`src/rtl/mic_sample_fifo_if.sv`:
```
// Stream bundle between the CIC capture side, the FIFO and the bus-side consumer.
interface mic_sample_fifo_if #(
    parameter int DATA_W = 32,
    parameter int TS_W   = 32
);
    logic [DATA_W-1:0] in_data;
    logic              in_valid;
    logic [DATA_W-1:0] out_data;
    logic [TS_W-1:0]   out_ts;
    logic              out_valid;
    logic              out_ready;

    modport master (
        output in_data, in_valid, out_ready,
        input  out_data, out_ts, out_valid
    );

    modport slave (
        input  in_data, in_valid, out_ready,
        output out_data, out_ts, out_valid
    );
endinterface

```
`src/rtl/mic_sample_fifo.sv`:
```
// Timestamps each decimated microphone sample and buffers it in a FWFT FIFO.
module mic_sample_fifo #(
    parameter int DATA_W     = 32,
    parameter int TS_W       = 32,
    parameter int DEPTH_LOG2 = 4
) (
    input  logic                clk,
    input  logic                rst,
    input  logic                clear,
    mic_sample_fifo_if.slave    bus,
    output logic [DEPTH_LOG2:0] level,
    output logic                overflow,
    output logic [15:0]         drop_cnt
);
    localparam int DEPTH = 1 << DEPTH_LOG2;
    localparam int ENT_W = DATA_W + TS_W;

    logic [ENT_W-1:0]    mem [DEPTH];
    logic [DEPTH_LOG2:0] wr_ptr, rd_ptr, wr_nxt, rd_nxt;
    logic [TS_W-1:0]     ts_cnt;
    logic                full, do_pop, do_push, do_drop, nxt_nonempty;
    logic [ENT_W-1:0]    wr_ent, head_nxt;

    always_comb begin
        full    = (wr_ptr[DEPTH_LOG2] != rd_ptr[DEPTH_LOG2]) &&
                  (wr_ptr[DEPTH_LOG2-1:0] == rd_ptr[DEPTH_LOG2-1:0]);
        do_pop  = bus.out_valid && bus.out_ready && !clear;
        do_push = bus.in_valid && !clear && (!full || do_pop);
        do_drop = bus.in_valid && !clear && full && !do_pop;
        wr_ent  = {bus.in_data, ts_cnt};
        rd_nxt  = rd_ptr + {{DEPTH_LOG2{1'b0}}, do_pop};
        wr_nxt  = wr_ptr + {{DEPTH_LOG2{1'b0}}, do_push};
        nxt_nonempty = (wr_nxt != rd_nxt);
        // The next head is the entry being written this cycle when it lands exactly at the new read pointer.
        head_nxt = (do_push && (rd_nxt == wr_ptr)) ? wr_ent
                                                   : mem[rd_nxt[DEPTH_LOG2-1:0]];
    end

    assign level = wr_ptr - rd_ptr;

    always_ff @(posedge clk) begin
        if (do_push) begin
            mem[wr_ptr[DEPTH_LOG2-1:0]] <= wr_ent;
        end
    end

    always_ff @(posedge clk or negedge rst) begin
        if (!rst) begin
            ts_cnt        <= '0;
            wr_ptr        <= '0;
            rd_ptr        <= '0;
            overflow      <= 1'b0;
            drop_cnt      <= '0;
            bus.out_valid <= 1'b0;
            bus.out_data  <= '0;
            bus.out_ts    <= '0;
        end else begin
            ts_cnt <= ts_cnt + 1'b1;
            if (clear) begin
                wr_ptr        <= '0;
                rd_ptr        <= '0;
                overflow      <= 1'b0;
                drop_cnt      <= '0;
                bus.out_valid <= 1'b0;
                bus.out_data  <= '0;
                bus.out_ts    <= '0;
            end else begin
                wr_ptr <= wr_nxt;
                rd_ptr <= rd_nxt;
                if (do_drop) begin
                    overflow <= 1'b1;
                    if (drop_cnt != '1) begin
                        drop_cnt <= drop_cnt + 16'd1;
                    end
                end
                bus.out_valid <= nxt_nonempty;
                if (nxt_nonempty) begin
                    {bus.out_data, bus.out_ts} <= head_nxt;
                end else begin
                    bus.out_data <= '0;
                    bus.out_ts   <= '0;
                end
            end
        end
    end
endmodule

```
`src/flat_wrapper.sv`:
```
// flat-port wrapper written by rule: the top's interface ports become plain ports
module mic_sample_fifo_flat 
#(
    parameter int DATA_W     = 32,
    parameter int TS_W       = 32,
    parameter int DEPTH_LOG2 = 4
)
  (clk, rst, clear, level, overflow, drop_cnt, bus_in_data, bus_in_valid, bus_out_ready, bus_out_data, bus_out_ts, bus_out_valid);
  mic_sample_fifo_if #(.DATA_W(DATA_W), .TS_W(TS_W)) bus_i ();
  input  logic clk;
  input  logic rst;
  input  logic clear;
  output logic [DEPTH_LOG2:0] level;
  output logic overflow;
  output logic [15:0] drop_cnt;
  input wire logic [$bits(bus_i.in_data)-1:0] bus_in_data;
  input wire logic [$bits(bus_i.in_valid)-1:0] bus_in_valid;
  input wire logic [$bits(bus_i.out_ready)-1:0] bus_out_ready;
  output wire logic [$bits(bus_i.out_data)-1:0] bus_out_data;
  output wire logic [$bits(bus_i.out_ts)-1:0] bus_out_ts;
  output wire logic [$bits(bus_i.out_valid)-1:0] bus_out_valid;
  assign bus_i.in_data = bus_in_data;
  assign bus_i.in_valid = bus_in_valid;
  assign bus_i.out_ready = bus_out_ready;
  assign bus_out_data = bus_i.out_data;
  assign bus_out_ts = bus_i.out_ts;
  assign bus_out_valid = bus_i.out_valid;
  mic_sample_fifo #(.DATA_W(DATA_W), .TS_W(TS_W), .DEPTH_LOG2(DEPTH_LOG2)) u_core (.clk(clk), .rst(rst), .clear(clear), .bus(bus_i), .level(level), .overflow(overflow), .drop_cnt(drop_cnt));
endmodule
```
`config.mk`:
```
export PLATFORM = ihp-sg13g2
export DESIGN_NAME = mic_sample_fifo_flat
export DESIGN_NICKNAME = d
export VERILOG_FILES = /design/src/rtl/mic_sample_fifo_if.sv /design/src/rtl/mic_sample_fifo.sv /design/src/flat_wrapper.sv
export SDC_FILE = /design/constraint.sdc
export NUM_CORES = 1
export LEC_CHECK = 0
export BUFFER_PORTS_ARGS = -buffer_cell sg13g2_buf_2
export CORE_UTILIZATION = 35
export CTS_BUF_LIST = sg13g2_buf_16
export DETAILED_ROUTE_END_ITERATION = 10
export SYNTH_ARGS = -nofsm -noshare
export SYNTH_HDL_FRONTEND = slang
export SYNTH_SLANG_ARGS = --single-unit
```
`constraint.sdc`:
```
create_clock -name clk -period 2.4 [get_ports clk]
set_input_delay 0.48 -clock clk [delete_from_list [all_inputs] [get_ports clk]]
set_output_delay 0.48 -clock clk [all_outputs]
set_load 0.05 [all_outputs]
```
==> results of run 1 <==
## flip-flops by register name, indices dropped and copies added (netlist names)
register	cells
u_core.mem	1024
u_core.bus.out_data	32
u_core.bus.out_ts	32
u_core.ts_cnt	32
u_core.drop_cnt	16
u_core.rd_ptr	5
u_core.wr_ptr	5
u_core.bus.out_valid	1
u_core.overflow	1
## cell families after synthesis
logic type | synth area share
mux | 0.169
compound gates | 0.0714
other cells | 0.0000717
xor+xnor | 0.0100
buf+inv | 0.0687
simple gates | 0.125
flops | 0.555
## power by group through the flow
stage	registers (mW)	clock network [mW]	logic, mW
final	26.8	18.9	2.39
after global routing	26.8	19.7	2.62
after CTS	26.8	19.0	2.37
after detailed placement	27.0	0	2.36
after global placement	27.0	0	2.33
after floorplan	27.0	0	1.36
## metrics by stage
stage	util	hold WS [ns]	setup TNS (ns)
floorplan	-	0.262	0
finish	0.445	0.258	0
global placement	0.411	0.271	-7.21
CTS	0.444	0.130	0
detailed placement	0.411	0.276	-8.42
global route	0.445	0.134	-0.0101
## area by class of cell
type	count	area, µm²	share of cell area
sequential	1148	56200	0.441
multi-input combinational	2982	38100	0.299
timing repair buffer	1134	15300	0.120
clock buffer	209	9480	0.0744
tie	1024	7430	0.0583
inverter	153	833	0.00654
clock inverter	2	16.3	0.000128
## cells in the final DEF, fill, tap and decap left out, drive strengths merged
cell type	count
a21o	2
a21oi	211
a221oi	139
a22oi	124
and2	15
and3	276
and4	12
buf	1343
dfrbpq	1148
inv	155
mux2	941
mux4	1
nand2	359
nand2b	8
nand3	136
nand3b	120
nand4	71
nor2	51
nor2b	11
nor3	146
nor4	71
o21ai	212
or2	3
or3	3
tiehi	1024
xnor2	51
xor2	19
## worst max-delay path: cells and delay by family, from the launching register on
family / cells / cell delay [ns]
AOI/OAI and AO/OA: 4 / 0.48
and+or+nand+nor: 3 / 0.67
buffers and inverters: 5 / 0.82
DFF: 1 / 0.19
## routing by layer
layer / wire, µm / vias up
Metal1: - / 20813
Metal2: 115000 / 19291
Metal3: 103000 / 959
Metal4: 6390 / 17
Metal5: 97 / -
## timing repair
action	4_1_cts	5_1_grt
setup buffers	0	2
endpoints found under the setup margin	3	12
endpoints found under the hold margin	0	0
resized for setup	7	7
hold buffers	0	0
pin swaps	1	3
## worst max-delay path by stage
stage	from	endpoint	slack, ns	cells after the start
5_1_grt	u_core.wr_ptr[1]$_DFF_PN0_	level[3]	-0.01	7
4_1_cts	u_core.bus.out_valid$_DFF_PN0_	u_core.bus.out_ts[2]$_DFF_PN0_	0.0001	13
6_report	u_core.bus.out_valid$_DFF_PN0_	u_core.bus.out_ts[27]$_DFF_PN0_	0.11	12
3_5_place_dp	clear	u_core.bus.out_ts[2]$_DFF_PN0_	-0.29	14
3_3_place_gp	clear	u_core.bus.out_ts[27]$_DFF_PN0_	-0.20	13
2_1_floorplan	clear	u_core.bus.out_ts[0]$_DFF_PN0_	0.49	13
==> flow_metrics.env, run 1 <==
export IMPL_setup_worst_path_end_class="register"
export IMPL_final_max_slew_violation_count=0
export IMPL_die_area_mm2=0.328
export IMPL_clock_skew_ns=0.0282
export IMPL_global_route_peak_usage_layer="Metal2"
export IMPL_ys_seq_elements=1148
export IMPL_cpPeakStageDelay_ns=0.31
export IMPL_ys_top_cells_by_count="1,148 x sg13g2_dfrbpq_1, 941 x sg13g2_mux2_1, 358 x sg13g2_nand2_1"
export IMPL_leakage_power_figure_nw=10900
export IMPL_switching_share=0.162
export IMPL_maximum_number_of_pins_on_one_net_before_global_route_repair=17
export IMPL_clock_pin_transition_on_the_worst_setup_and_hold_timing_paths_ns=0.02
export IMPL_synth_cell_area_mm2=0.101
export IMPL_clock_latency_of_the_later_clocked_register_in_the_worst_skew_pair_ns=0.44
export IMPL_cellPowerDensity_mw_per_mm2=377
export IMPL_worst_r2r_path_depth=12
export IMPL_regToRegEndpoint="u_core.bus.out_ts[27]$_DFF_PN0_"
export IMPL_finalCritPeriodShare=0.955
export IMPL_post_place_ws_ns=-0.290
export IMPL_grt_first_pass_wirelength_um=333000
export IMPL_synth_top_cell_area_share=0.555
export IMPL_clock_tree_root_cell="sg13g2_buf_16"
export IMPL_synth_most_common_cell="sg13g2_dfrbpq_1"
export IMPL_worstSetupPathType="reg2reg"
export IMPL_ys_flop_type="sg13g2_dfrbpq_1"
export IMPL_htree_levels=5
export IMPL_drt_first_iter_violations=2354
export IMPL_antenna_cells=0
export IMPL_timing_worst_slew_pin_value_ns=0.420
export IMPL_floorplan_tapcells=0
export IMPL_outcome="complete, but fails checks"
export IMPL_place_gp_congestion=0.471
export IMPL_use_metal4=0.00201
export IMPL_power_clock_fraction=0.393
export IMPL_timing_critical_path_from_type="register"
export IMPL_final_cell_area_mm2=0.127
export IMPL_port_buffer_count=123
export IMPL_cts_buffers=193
export IMPL_grt_metal3_usage=0.147
export IMPL_placedInstanceArea_mm2=0.118
export IMPL_ir_worst_vdd_mv=13.4
export IMPL_yosys_synthesis_warning_count=1
export IMPL_ant_nets=0
export IMPL_initial_utilization=0.353
export IMPL_nFillCells=16259
export IMPL_min_period_ns=2.29
export IMPL_r2r_start="u_core.bus.out_valid$_DFF_PN0_"
export IMPL_slew_headroom=0.833
export IMPL_netlist_cell_type_count=37
export IMPL_timing_hold_violations_final=0
export IMPL_metal2_usage=0.202
export IMPL_final_setup_viol_count=0
export IMPL_synth_seq_area_share=0.555
export IMPL_rows=141
export IMPL_tritoncts="built"
export IMPL_areaGrowthSynthToFinish_pct=25.8
export IMPL_globalRoute_totalOverflow=0
export IMPL_hp_class="in2reg"
export IMPL_critical_path_arrival_ns=2.60
export IMPL_count_of_maximum_capacitance_violations=0
export IMPL_power_internal_mw=40.3
export IMPL_fin_cells=6652
export IMPL_routed_via_count=41080
export IMPL_detail_route_wirelength_um=225000
export IMPL_maxClockFrequency_ghz=0.436
export IMPL_holdPathEnd="u_core.mem[0][54]$_DFFE_PP_"
export IMPL_placed_cells_incl_taps=6439
export IMPL_vias_in_the_first_global_route=42929
export IMPL_crit_path_cell_chain="nand3b_1, buf_8, o21ai_1, buf_2, buf_8, buf_1, and3_1, a221oi_1, nor4_1, a22oi_1, buf_2, a21oi_1"
export IMPL_grt_use_total=0.0867
export IMPL_violations="max-fanout violations"
export IMPL_dp_hpwl_um=169000
export IMPL_placeable_area_mm2=0.287
export IMPL_min_delay_path_depth=2
export IMPL_count_of_pins_on_the_block_boundary=124
export IMPL_antenna_violations_before_repair=0
export IMPL_clock_tree_buffer_depth=4
export IMPL_cp_required_ns=2.71
export IMPL_synth_top_cell_by_area="sg13g2_dfrbpq_1"
export IMPL_r2r_setup_slack_ns=0.11
export IMPL_synth_area_per_cell_um2=20.7
export IMPL_share_comb_of_total_power=0.050
export IMPL_drive_gt1_frac=0.138
export IMPL_hold_path_startpoint="bus_in_data[22]"
export IMPL_reg_power_frac=0.557
export IMPL_post_route_worst_setup_slack_ns=0.108
export IMPL_critPathSlowestCell="sg13g2_nand3b_1"
export IMPL_design_power_total_mw=48.1
export IMPL_die_width_um=573
export IMPL_power_switching_mw=7.77
export IMPL_nNetsFinal=6673
export IMPL_detailedRoute_firstPassIterationCount=6
export IMPL_detail_route_vias_per_cell=6.18
export IMPL_die_h_um=573
export IMPL_postSynthCellCount=4883
export IMPL_cts_sinks=1148
export IMPL_fanout_violations=1
export IMPL_ys_top_cells_by_area="sg13g2_dfrbpq_1 56%, sg13g2_mux2_1 17%, sg13g2_and3_1 3.5%, sg13g2_nand2_1 2.6%, sg13g2_buf_2 2.1%"
export IMPL_critPathMaxFanout=8
export IMPL_drt_drc_violations_left=0
export IMPL_routedWlPerCell_um=33.8
No activity file was read; power rests on OpenSTA's default activity.
==> run 2: changes to the inputs <==
--- a/config.mk
+++ b/config.mk
@@ -5,10 +5,11 @@
 export SDC_FILE = /design/constraint.sdc
 export NUM_CORES = 1
 export LEC_CHECK = 0
-export BUFFER_PORTS_ARGS = -buffer_cell sg13g2_buf_2
-export CORE_UTILIZATION = 35
+export BUFFER_PORTS_ARGS = -buffer_cell sg13g2_buf_4
+export CORE_UTILIZATION = 50
 export CTS_BUF_LIST = sg13g2_buf_16
 export DETAILED_ROUTE_END_ITERATION = 10
+export PLACE_DENSITY = 0.69
 export SYNTH_ARGS = -nofsm -noshare
 export SYNTH_HDL_FRONTEND = slang
 export SYNTH_SLANG_ARGS = --single-unit
==> constraint.sdc (replaced) <==
create_clock -name clk -period 2.4 [get_ports clk]
set_input_delay 0.48 -clock clk [delete_from_list [all_inputs] [get_ports clk]]
set_output_delay 0.48 -clock clk [all_outputs]
set_load 0.01 [all_outputs]
==> run 2 against run 1 <==
Against the previous run:
- the run still ends with max-fanout violations unresolved
- highest routed layer unchanged
- clock skew down 0.018 ns
- cell count decreased by 0.51%
- via count decreased by 1.3%
- largest cell class unchanged
- register-to-register slack improved by 0.08 ns
- utilization increased by 18 points
- critical path type unchanged
==> flow_metrics.env, run 2 (same netlist as run 1, synthesis figures left out) <==
export IMPL_count_of_maximum_capacitance_violations=0
export IMPL_worst_path_stages=9
export IMPL_drive_gt1_frac=0.122
export IMPL_hold_path_startpoint="clear"
export IMPL_critical_path_arrival_ns=2.51
export IMPL_layout_commonest_cell="sg13g2_dfrbpq_1"
export IMPL_grt_first_pass_wirelength_um=322000
export IMPL_critPathMostFrequentCell="sg13g2_buf_4"
export IMPL_timing_critical_path_from_type="register"
export IMPL_cellPowerDensity_mw_per_mm2=382
export IMPL_vias_in_the_first_global_route=42369
export IMPL_clock_pin_transition_on_the_worst_setup_and_hold_timing_paths_ns=0.02
export IMPL_largest_register_ff_count=1024
export IMPL_regToRegEndpoint="u_core.mem[4][15]$_DFFE_PP_"
export IMPL_nNetsFinal=6640
export IMPL_drt_first_iter_violations=2332
export IMPL_dp_hpwl_um=159000
export IMPL_worstSetupPathType="reg2reg"
export IMPL_final_setup_viol_count=0
export IMPL_finalCritPeriodShare=0.921
export IMPL_slew_headroom=0.867
export IMPL_tritoncts="built"
export IMPL_placedInstanceArea_mm2=0.115
export IMPL_final_max_slew_violation_count=0
export IMPL_r2r_setup_slack_ns=0.19
export IMPL_hp_class="in2reg"
export IMPL_critPathSlowestCell="sg13g2_dfrbpq_1"
export IMPL_clock_skew_ns=0.0107
export IMPL_maximum_number_of_pins_on_one_net_before_global_route_repair=17
export IMPL_clock_tree_root_cell="sg13g2_buf_16"
export IMPL_ant_nets=0
export IMPL_violations="max-fanout violations"
export IMPL_placeable_area_mm2=0.201
export IMPL_clock_tree_buffer_depth=4
export IMPL_count_of_pins_on_the_block_boundary=124
export IMPL_outcome="complete, but fails checks"
export IMPL_routed_via_count=40539
export IMPL_category_of_cells_accounting_for_the_largest_share_of_critical_path_delay="simple AND/OR/NAND/NOR gates"
export IMPL_die_area_mm2=0.235
export IMPL_floorplan_tapcells=0
export IMPL_htree_levels=5
export IMPL_final_core_util=0.623
export IMPL_antenna_cells=0
export IMPL_mostFrequentLayoutCells="1,148 x sg13g2_dfrbpq_1, 1,024 x sg13g2_tiehi, 941 x sg13g2_mux2_1, 514 x sg13g2_buf_1, 358 x sg13g2_nand2_1"
export IMPL_post_cts_hold_fix_bufs=0
export IMPL_routedWlPerCell_um=32.5
export IMPL_crit_end="u_core.mem[4][15]$_DFFE_PP_"
export IMPL_cp_required_ns=2.70
export IMPL_cpPeakStageDelay_ns=0.32
export IMPL_final_cell_area_mm2=0.125
export IMPL_timing_critical_path_buf_inv=3
export IMPL_port_buffer_count=123
export IMPL_detail_route_wirelength_um=215000
export IMPL_die_h_um=485
export IMPL_fanout_violations=1
export IMPL_setup_worst_path_end_class="register"
export IMPL_place_gp_congestion=0.477
export IMPL_clock_latency_of_the_later_clocked_register_in_the_worst_skew_pair_ns=0.42
export IMPL_detail_route_vias_per_cell=6.13
export IMPL_ir_worst_vdd_mv=10.5
export IMPL_detailedRoute_firstPassIterationCount=5
export IMPL_areaGrowthSynthToFinish_pct=23.4
export IMPL_rsz_0062_raised_after_global_routing="no"
export IMPL_timing_worst_slew_pin_value_ns=0.333
export IMPL_grt_use_total=0.116
export IMPL_critPathMaxFanout=8
export IMPL_post_place_ws_ns=-0.0778
export IMPL_globalRoute_totalOverflow=0
export IMPL_die_width_um=485
export IMPL_drt_drc_violations_left=0
export IMPL_post_route_worst_setup_slack_ns=0.190
export IMPL_initial_utilization=0.505
export IMPL_antenna_violations_before_repair=0
export IMPL_cts_buffers=193
export IMPL_worst_r2r_path_depth=9
export IMPL_min_period_ns=2.21
export IMPL_crit_path_cell_chain="xor2_1, or3_1, o21ai_1, buf_2, nor3_1, nor2b_1, buf_4, buf_4, mux2_1"
export IMPL_cts_sinks=1148
export IMPL_rows=118
export IMPL_maxClockFrequency_ghz=0.452
export IMPL_cp_startpoint="u_core.rd_ptr[2]$_DFF_PN0_"
export IMPL_leakage_power_figure_nw=5690
export IMPL_r2r_start="u_core.rd_ptr[2]$_DFF_PN0_"
export IMPL_timing_hold_violations_final=0
## run 2: repair_timing
action | in CTS | in global routing
hold endpoints to repair | 0 | 0
setup endpoints to repair | 0 | 7
gates resized for setup | 0 | 0
setup buffers | 0 | 3
## run 2: area by class of cell
| class | count | area, µm² |
|---|---|---|
| clock buffers | 209 | 9480 |
| clock inverters | 1 | 10.9 |
| fillers | 9461 | 75700 |
| inverters | 153 | 833 |
| multi-input cells | 2982 | 38100 |
| flip-flops and latches | 1148 | 56200 |
| tie cells | 1024 | 7430 |
| repair buffers | 1101 | 12900 |
## run 2: worst min-delay path by stage
stage | endpoint | slack, ns | cells past startpoint
detailed placement | u_core.mem[2][13]$_DFFE_PP_ | 0.28 | 2
global route | u_core.drop_cnt[10]$_DFFE_PN0P_ | 0.13 | 2
CTS | u_core.drop_cnt[10]$_DFFE_PN0P_ | 0.13 | 2
finish | u_core.overflow$_DFFE_PN0P_ | 0.22 | 2
global placement | u_core.mem[3][12]$_DFFE_PP_ | 0.27 | 2
floorplan | u_core.mem[2][0]$_DFFE_PP_ | 0.26 | 2
## run 2: layer usage
metal | wire, µm | global-route usage | up-vias | part of all wire
Metal2 | 105000 | 0.263 | 18834 | 0.49
Metal5 | 42 | 0 | - | 0.00020
Metal1 | - | - | 20703 | -
Metal3 | 103000 | 0.203 | 993 | 0.48
Metal4 | 6710 | 0.00307 | 9 | 0.031
## run 2: power by group
part | internal, mW | switching [mW] | total [mW]
clock network | 12.7 | 6.11 | 18.8
registers | 26.6 | 0.225 | 26.8
logic | 1.02 | 1.16 | 2.18
## run 2: through the flow
stage | TNS [ns] | power (mW) | std cells | hold WS (ns)
after floorplan | 0 | 28.2 | 5906 | 0.262
after CTS | 0 | 47.7 | 6615 | 0.125
final | 0 | 47.7 | 6618 | 0.218
after global routing | 0 | 48.7 | 6618 | 0.130
after detailed placement | -0.203 | 29.1 | 6405 | 0.277
after global placement | -0.0366 | 29.1 | 6403 | 0.273
==> run 3: changes to the inputs <==
--- a/config.mk
+++ b/config.mk
@@ -6,10 +6,10 @@
 export NUM_CORES = 1
 export LEC_CHECK = 0
 export BUFFER_PORTS_ARGS = -buffer_cell sg13g2_buf_4
-export CORE_UTILIZATION = 50
+export CORE_UTILIZATION = 30
 export CTS_BUF_LIST = sg13g2_buf_16
 export DETAILED_ROUTE_END_ITERATION = 10
-export PLACE_DENSITY = 0.69
+export SLEW_MARGIN = 20
 export SYNTH_ARGS = -nofsm -noshare
 export SYNTH_HDL_FRONTEND = slang
 export SYNTH_SLANG_ARGS = --single-unit
==> run 3 against run 2 <==
Against the previous run:
- the run still ends with max-fanout violations unresolved
- setup slack got worse by 0.030 ns
- via count increased by 0.27%
- clock power about the same
- utilization decreased by 24 points
- final area increased by 2.3%
- sequential cell count unchanged
- non-clock buffer count increased by 58
- hold slack improved by 0.041 ns
- first-iteration DRC count decreased by 4.7%
- die area increased by 61%
- sequential power about the same
- critical endpoint is now u_core.bus.out_ts[23]$_DFF_PN0_
- largest power group unchanged
==> flow_metrics.env, run 3 (same netlist as run 1, synthesis figures left out) <==
export IMPL_timing_hold_violations_final=0
export IMPL_hold_ws_ns=0.259
export IMPL_worstSetupPathType="reg2reg"
export IMPL_htree_levels=5
export IMPL_placeable_area_mm2=0.336
export IMPL_switching_share=0.158
export IMPL_grt_first_pass_wirelength_um=331000
export IMPL_placed_cells_incl_taps=6466
export IMPL_detail_route_vias_per_cell=6.09
export IMPL_count_of_maximum_capacitance_violations=0
export IMPL_antenna_cells=0
export IMPL_design_power_total_mw=47.9
export IMPL_clock_pin_transition_on_the_worst_setup_and_hold_timing_paths_ns=0.02
export IMPL_nFillCells=20189
export IMPL_fin_cells=6677
export IMPL_die_area_mm2=0.379
export IMPL_drive_gt1_frac=0.133
export IMPL_worst_r2r_path_depth=14
export IMPL_power_clock_fraction=0.394
export IMPL_holdPathEnd="u_core.mem[7][32]$_DFFE_PP_"
export IMPL_hold_path_startpoint="bus_in_data[0]"
export IMPL_critical_path_arrival_ns=2.54
export IMPL_critPathMaxFanout=8
export IMPL_tritoncts="built"
export IMPL_timing_critical_path_buf_inv=7
export IMPL_r2r_setup_slack_ns=0.16
export IMPL_cts_repair_timing_setup_buffer_count=0
export IMPL_drt_first_iter_violations=2223
export IMPL_leakage_power_figure_nw=13900
export IMPL_routed_via_count=40648
export IMPL_crit_path_cell_chain="buf_1, nand2_1, o21ai_1, buf_8, buf_16, buf_16, buf_1, buf_8, buf_2, and3_1, a221oi_1, nor4_1, a22oi_1, a21oi_1"
export IMPL_min_delay_path_depth=3
export IMPL_globalRoute_totalOverflow=0
export IMPL_placedInstanceArea_mm2=0.118
export IMPL_cpPeakStageDelay_ns=0.24
export IMPL_port_buffer_count=123
export IMPL_critPathSlowestCell="sg13g2_nor4_1"
export IMPL_cp_required_ns=2.70
export IMPL_violations="max-fanout violations"
export IMPL_largest_register_ff_count=1024
export IMPL_final_cell_area_mm2=0.128
export IMPL_die_width_um=616
export IMPL_regToRegEndpoint="u_core.bus.out_ts[23]$_DFF_PN0_"
export IMPL_final_max_slew_violation_count=0
export IMPL_r2r_start="u_core.rd_ptr[1]$_DFF_PN0_"
export IMPL_clock_tree_buffer_depth=4
export IMPL_rows=153
export IMPL_combined_area_of_the_multi_input_logic_cells_mm2=0.0381
export IMPL_power_switching_mw=7.55
export IMPL_outcome="complete, but fails checks"
export IMPL_setup_worst_path_end_class="register"
export IMPL_areaGrowthSynthToFinish_pct=26.3
export IMPL_timing_critical_path_from_type="register"
export IMPL_finalCritPeriodShare=0.934
export IMPL_hp_class="in2reg"
export IMPL_ir_worst_vdd_mv=34.5
export IMPL_maximum_number_of_pins_on_one_net_before_global_route_repair=17
export IMPL_final_setup_viol_count=0
export IMPL_die_h_um=616
export IMPL_floorplan_tapcells=0
export IMPL_share_comb_of_total_power=0.047
export IMPL_mostFrequentLayoutCells="1,148 x sg13g2_dfrbpq_1, 1,024 x sg13g2_tiehi, 941 x sg13g2_mux2_1, 494 x sg13g2_buf_1, 358 x sg13g2_nand2_1"
export IMPL_detail_route_wirelength_um=222000
export IMPL_min_period_ns=2.24
export IMPL_vias_in_the_first_global_route=42586
export IMPL_routedWlPerCell_um=33.3
export IMPL_rsz_0062_raised_after_global_routing="no"
export IMPL_category_of_cells_accounting_for_the_largest_share_of_critical_path_delay="buffers and inverters"
export IMPL_clock_latency_of_the_later_clocked_register_in_the_worst_skew_pair_ns=0.43
export IMPL_timing_worst_slew_pin_value_ns=0.494
export IMPL_power_internal_mw=40.3
export IMPL_fanout_violations=1
export IMPL_dp_hpwl_um=167000
export IMPL_initial_utilization=0.302
export IMPL_final_setup_tns_ns=0
export IMPL_place_gp_congestion=0.471
export IMPL_post_place_ws_ns=-0.127
export IMPL_clock_tree_root_cell="sg13g2_buf_16"
export IMPL_layout_commonest_cell="sg13g2_dfrbpq_1"
export IMPL_cts_sinks=1148
export IMPL_ant_nets=0
export IMPL_reg_power_frac=0.559
export IMPL_cts_buffers=193
export IMPL_seqCellArea_mm2=0.0562
export IMPL_post_route_worst_setup_slack_ns=0.159
export IMPL_clock_skew_ns=0.0159
export IMPL_cellPowerDensity_mw_per_mm2=374
export IMPL_antenna_violations_before_repair=0
export IMPL_nNetsFinal=6698
export IMPL_final_core_util=0.381
export IMPL_detailedRoute_firstPassIterationCount=5
export IMPL_grt_use_total=0.0740
export IMPL_maxClockFrequency_ghz=0.446
export IMPL_count_of_pins_on_the_block_boundary=124
export IMPL_slew_headroom=0.803
export IMPL_drt_drc_violations_left=0
-- run 3: changes by cell type in the layout (fill, tap and decap cells not counted) --
cell	before	now
sg13g2_nor4_2	2	3
sg13g2_a21oi_1	210	209
sg13g2_nor4_1	69	68
sg13g2_buf_8	167	234
sg13g2_buf_16	217	254
sg13g2_buf_2	207	174
sg13g2_a21oi_2	1	2
sg13g2_inv_4	1	0
sg13g2_buf_1	514	494
sg13g2_inv_2	0	2
sg13g2_buf_4	205	212
-- run 3: worst max path at each step --
stage	startpoint	end	slack, ns	depth (start not counted)
global placement	clear	u_core.bus.out_data[12]$_DFF_PN0_	-0.09	12
floorplan	clear	u_core.bus.out_ts[0]$_DFF_PN0_	0.51	13
finish	u_core.rd_ptr[1]$_DFF_PN0_	u_core.bus.out_ts[23]$_DFF_PN0_	0.16	14
global route	u_core.bus.out_valid$_DFF_PN0_	u_core.bus.out_ts[23]$_DFF_PN0_	0.004	14
CTS	u_core.rd_ptr[0]$_DFF_PN0_	level[4]	0.03	9
detailed placement	clear	u_core.bus.out_ts[23]$_DFF_PN0_	-0.13	15
-- run 3: area by class of cell --
class / count / share of cell area
timing repair buffer: 1159 / 0.124
multi-input combinational: 2982 / 0.298
tie: 1024 / 0.0581
clock inverter: 2 / 0.000113
clock buffer: 209 / 0.0741
inverter: 153 / 0.00651
sequential: 1148 / 0.440
-- run 3: timing repair --
action                     4_1_cts  5_1_grt
setup endpoints to repair        1        2
gates cloned                     0        0
hold buffers                     0        0
gates resized for setup          1        2
-- run 3: worst register-to-register path, delay by kind of cell (launching register included) --
family	cells	stage delay, ns
simple gates	3	0.48
flops	1	0.22
buf+inv	7	0.96
compound gates	4	0.47
-- run 3: routing by layer --
layer	GRT usage	up-vias	wire length, µm
Metal1	-	20840	-
Metal2	0.175	18932	115000
Metal3	0.122	869	100000
Metal4	0.00374	7	7520
Metal5	0	-	70
-- run 3: power by group through the flow --
stage	clock network [mW]	logic (mW)	registers, mW
floorplan	0	1.35	26.9
global placement	0	2.20	27.0
detailed placement	0	2.23	27.0
CTS	18.9	2.25	26.8
global route	19.7	2.48	26.8
finish	18.8	2.26	26.8
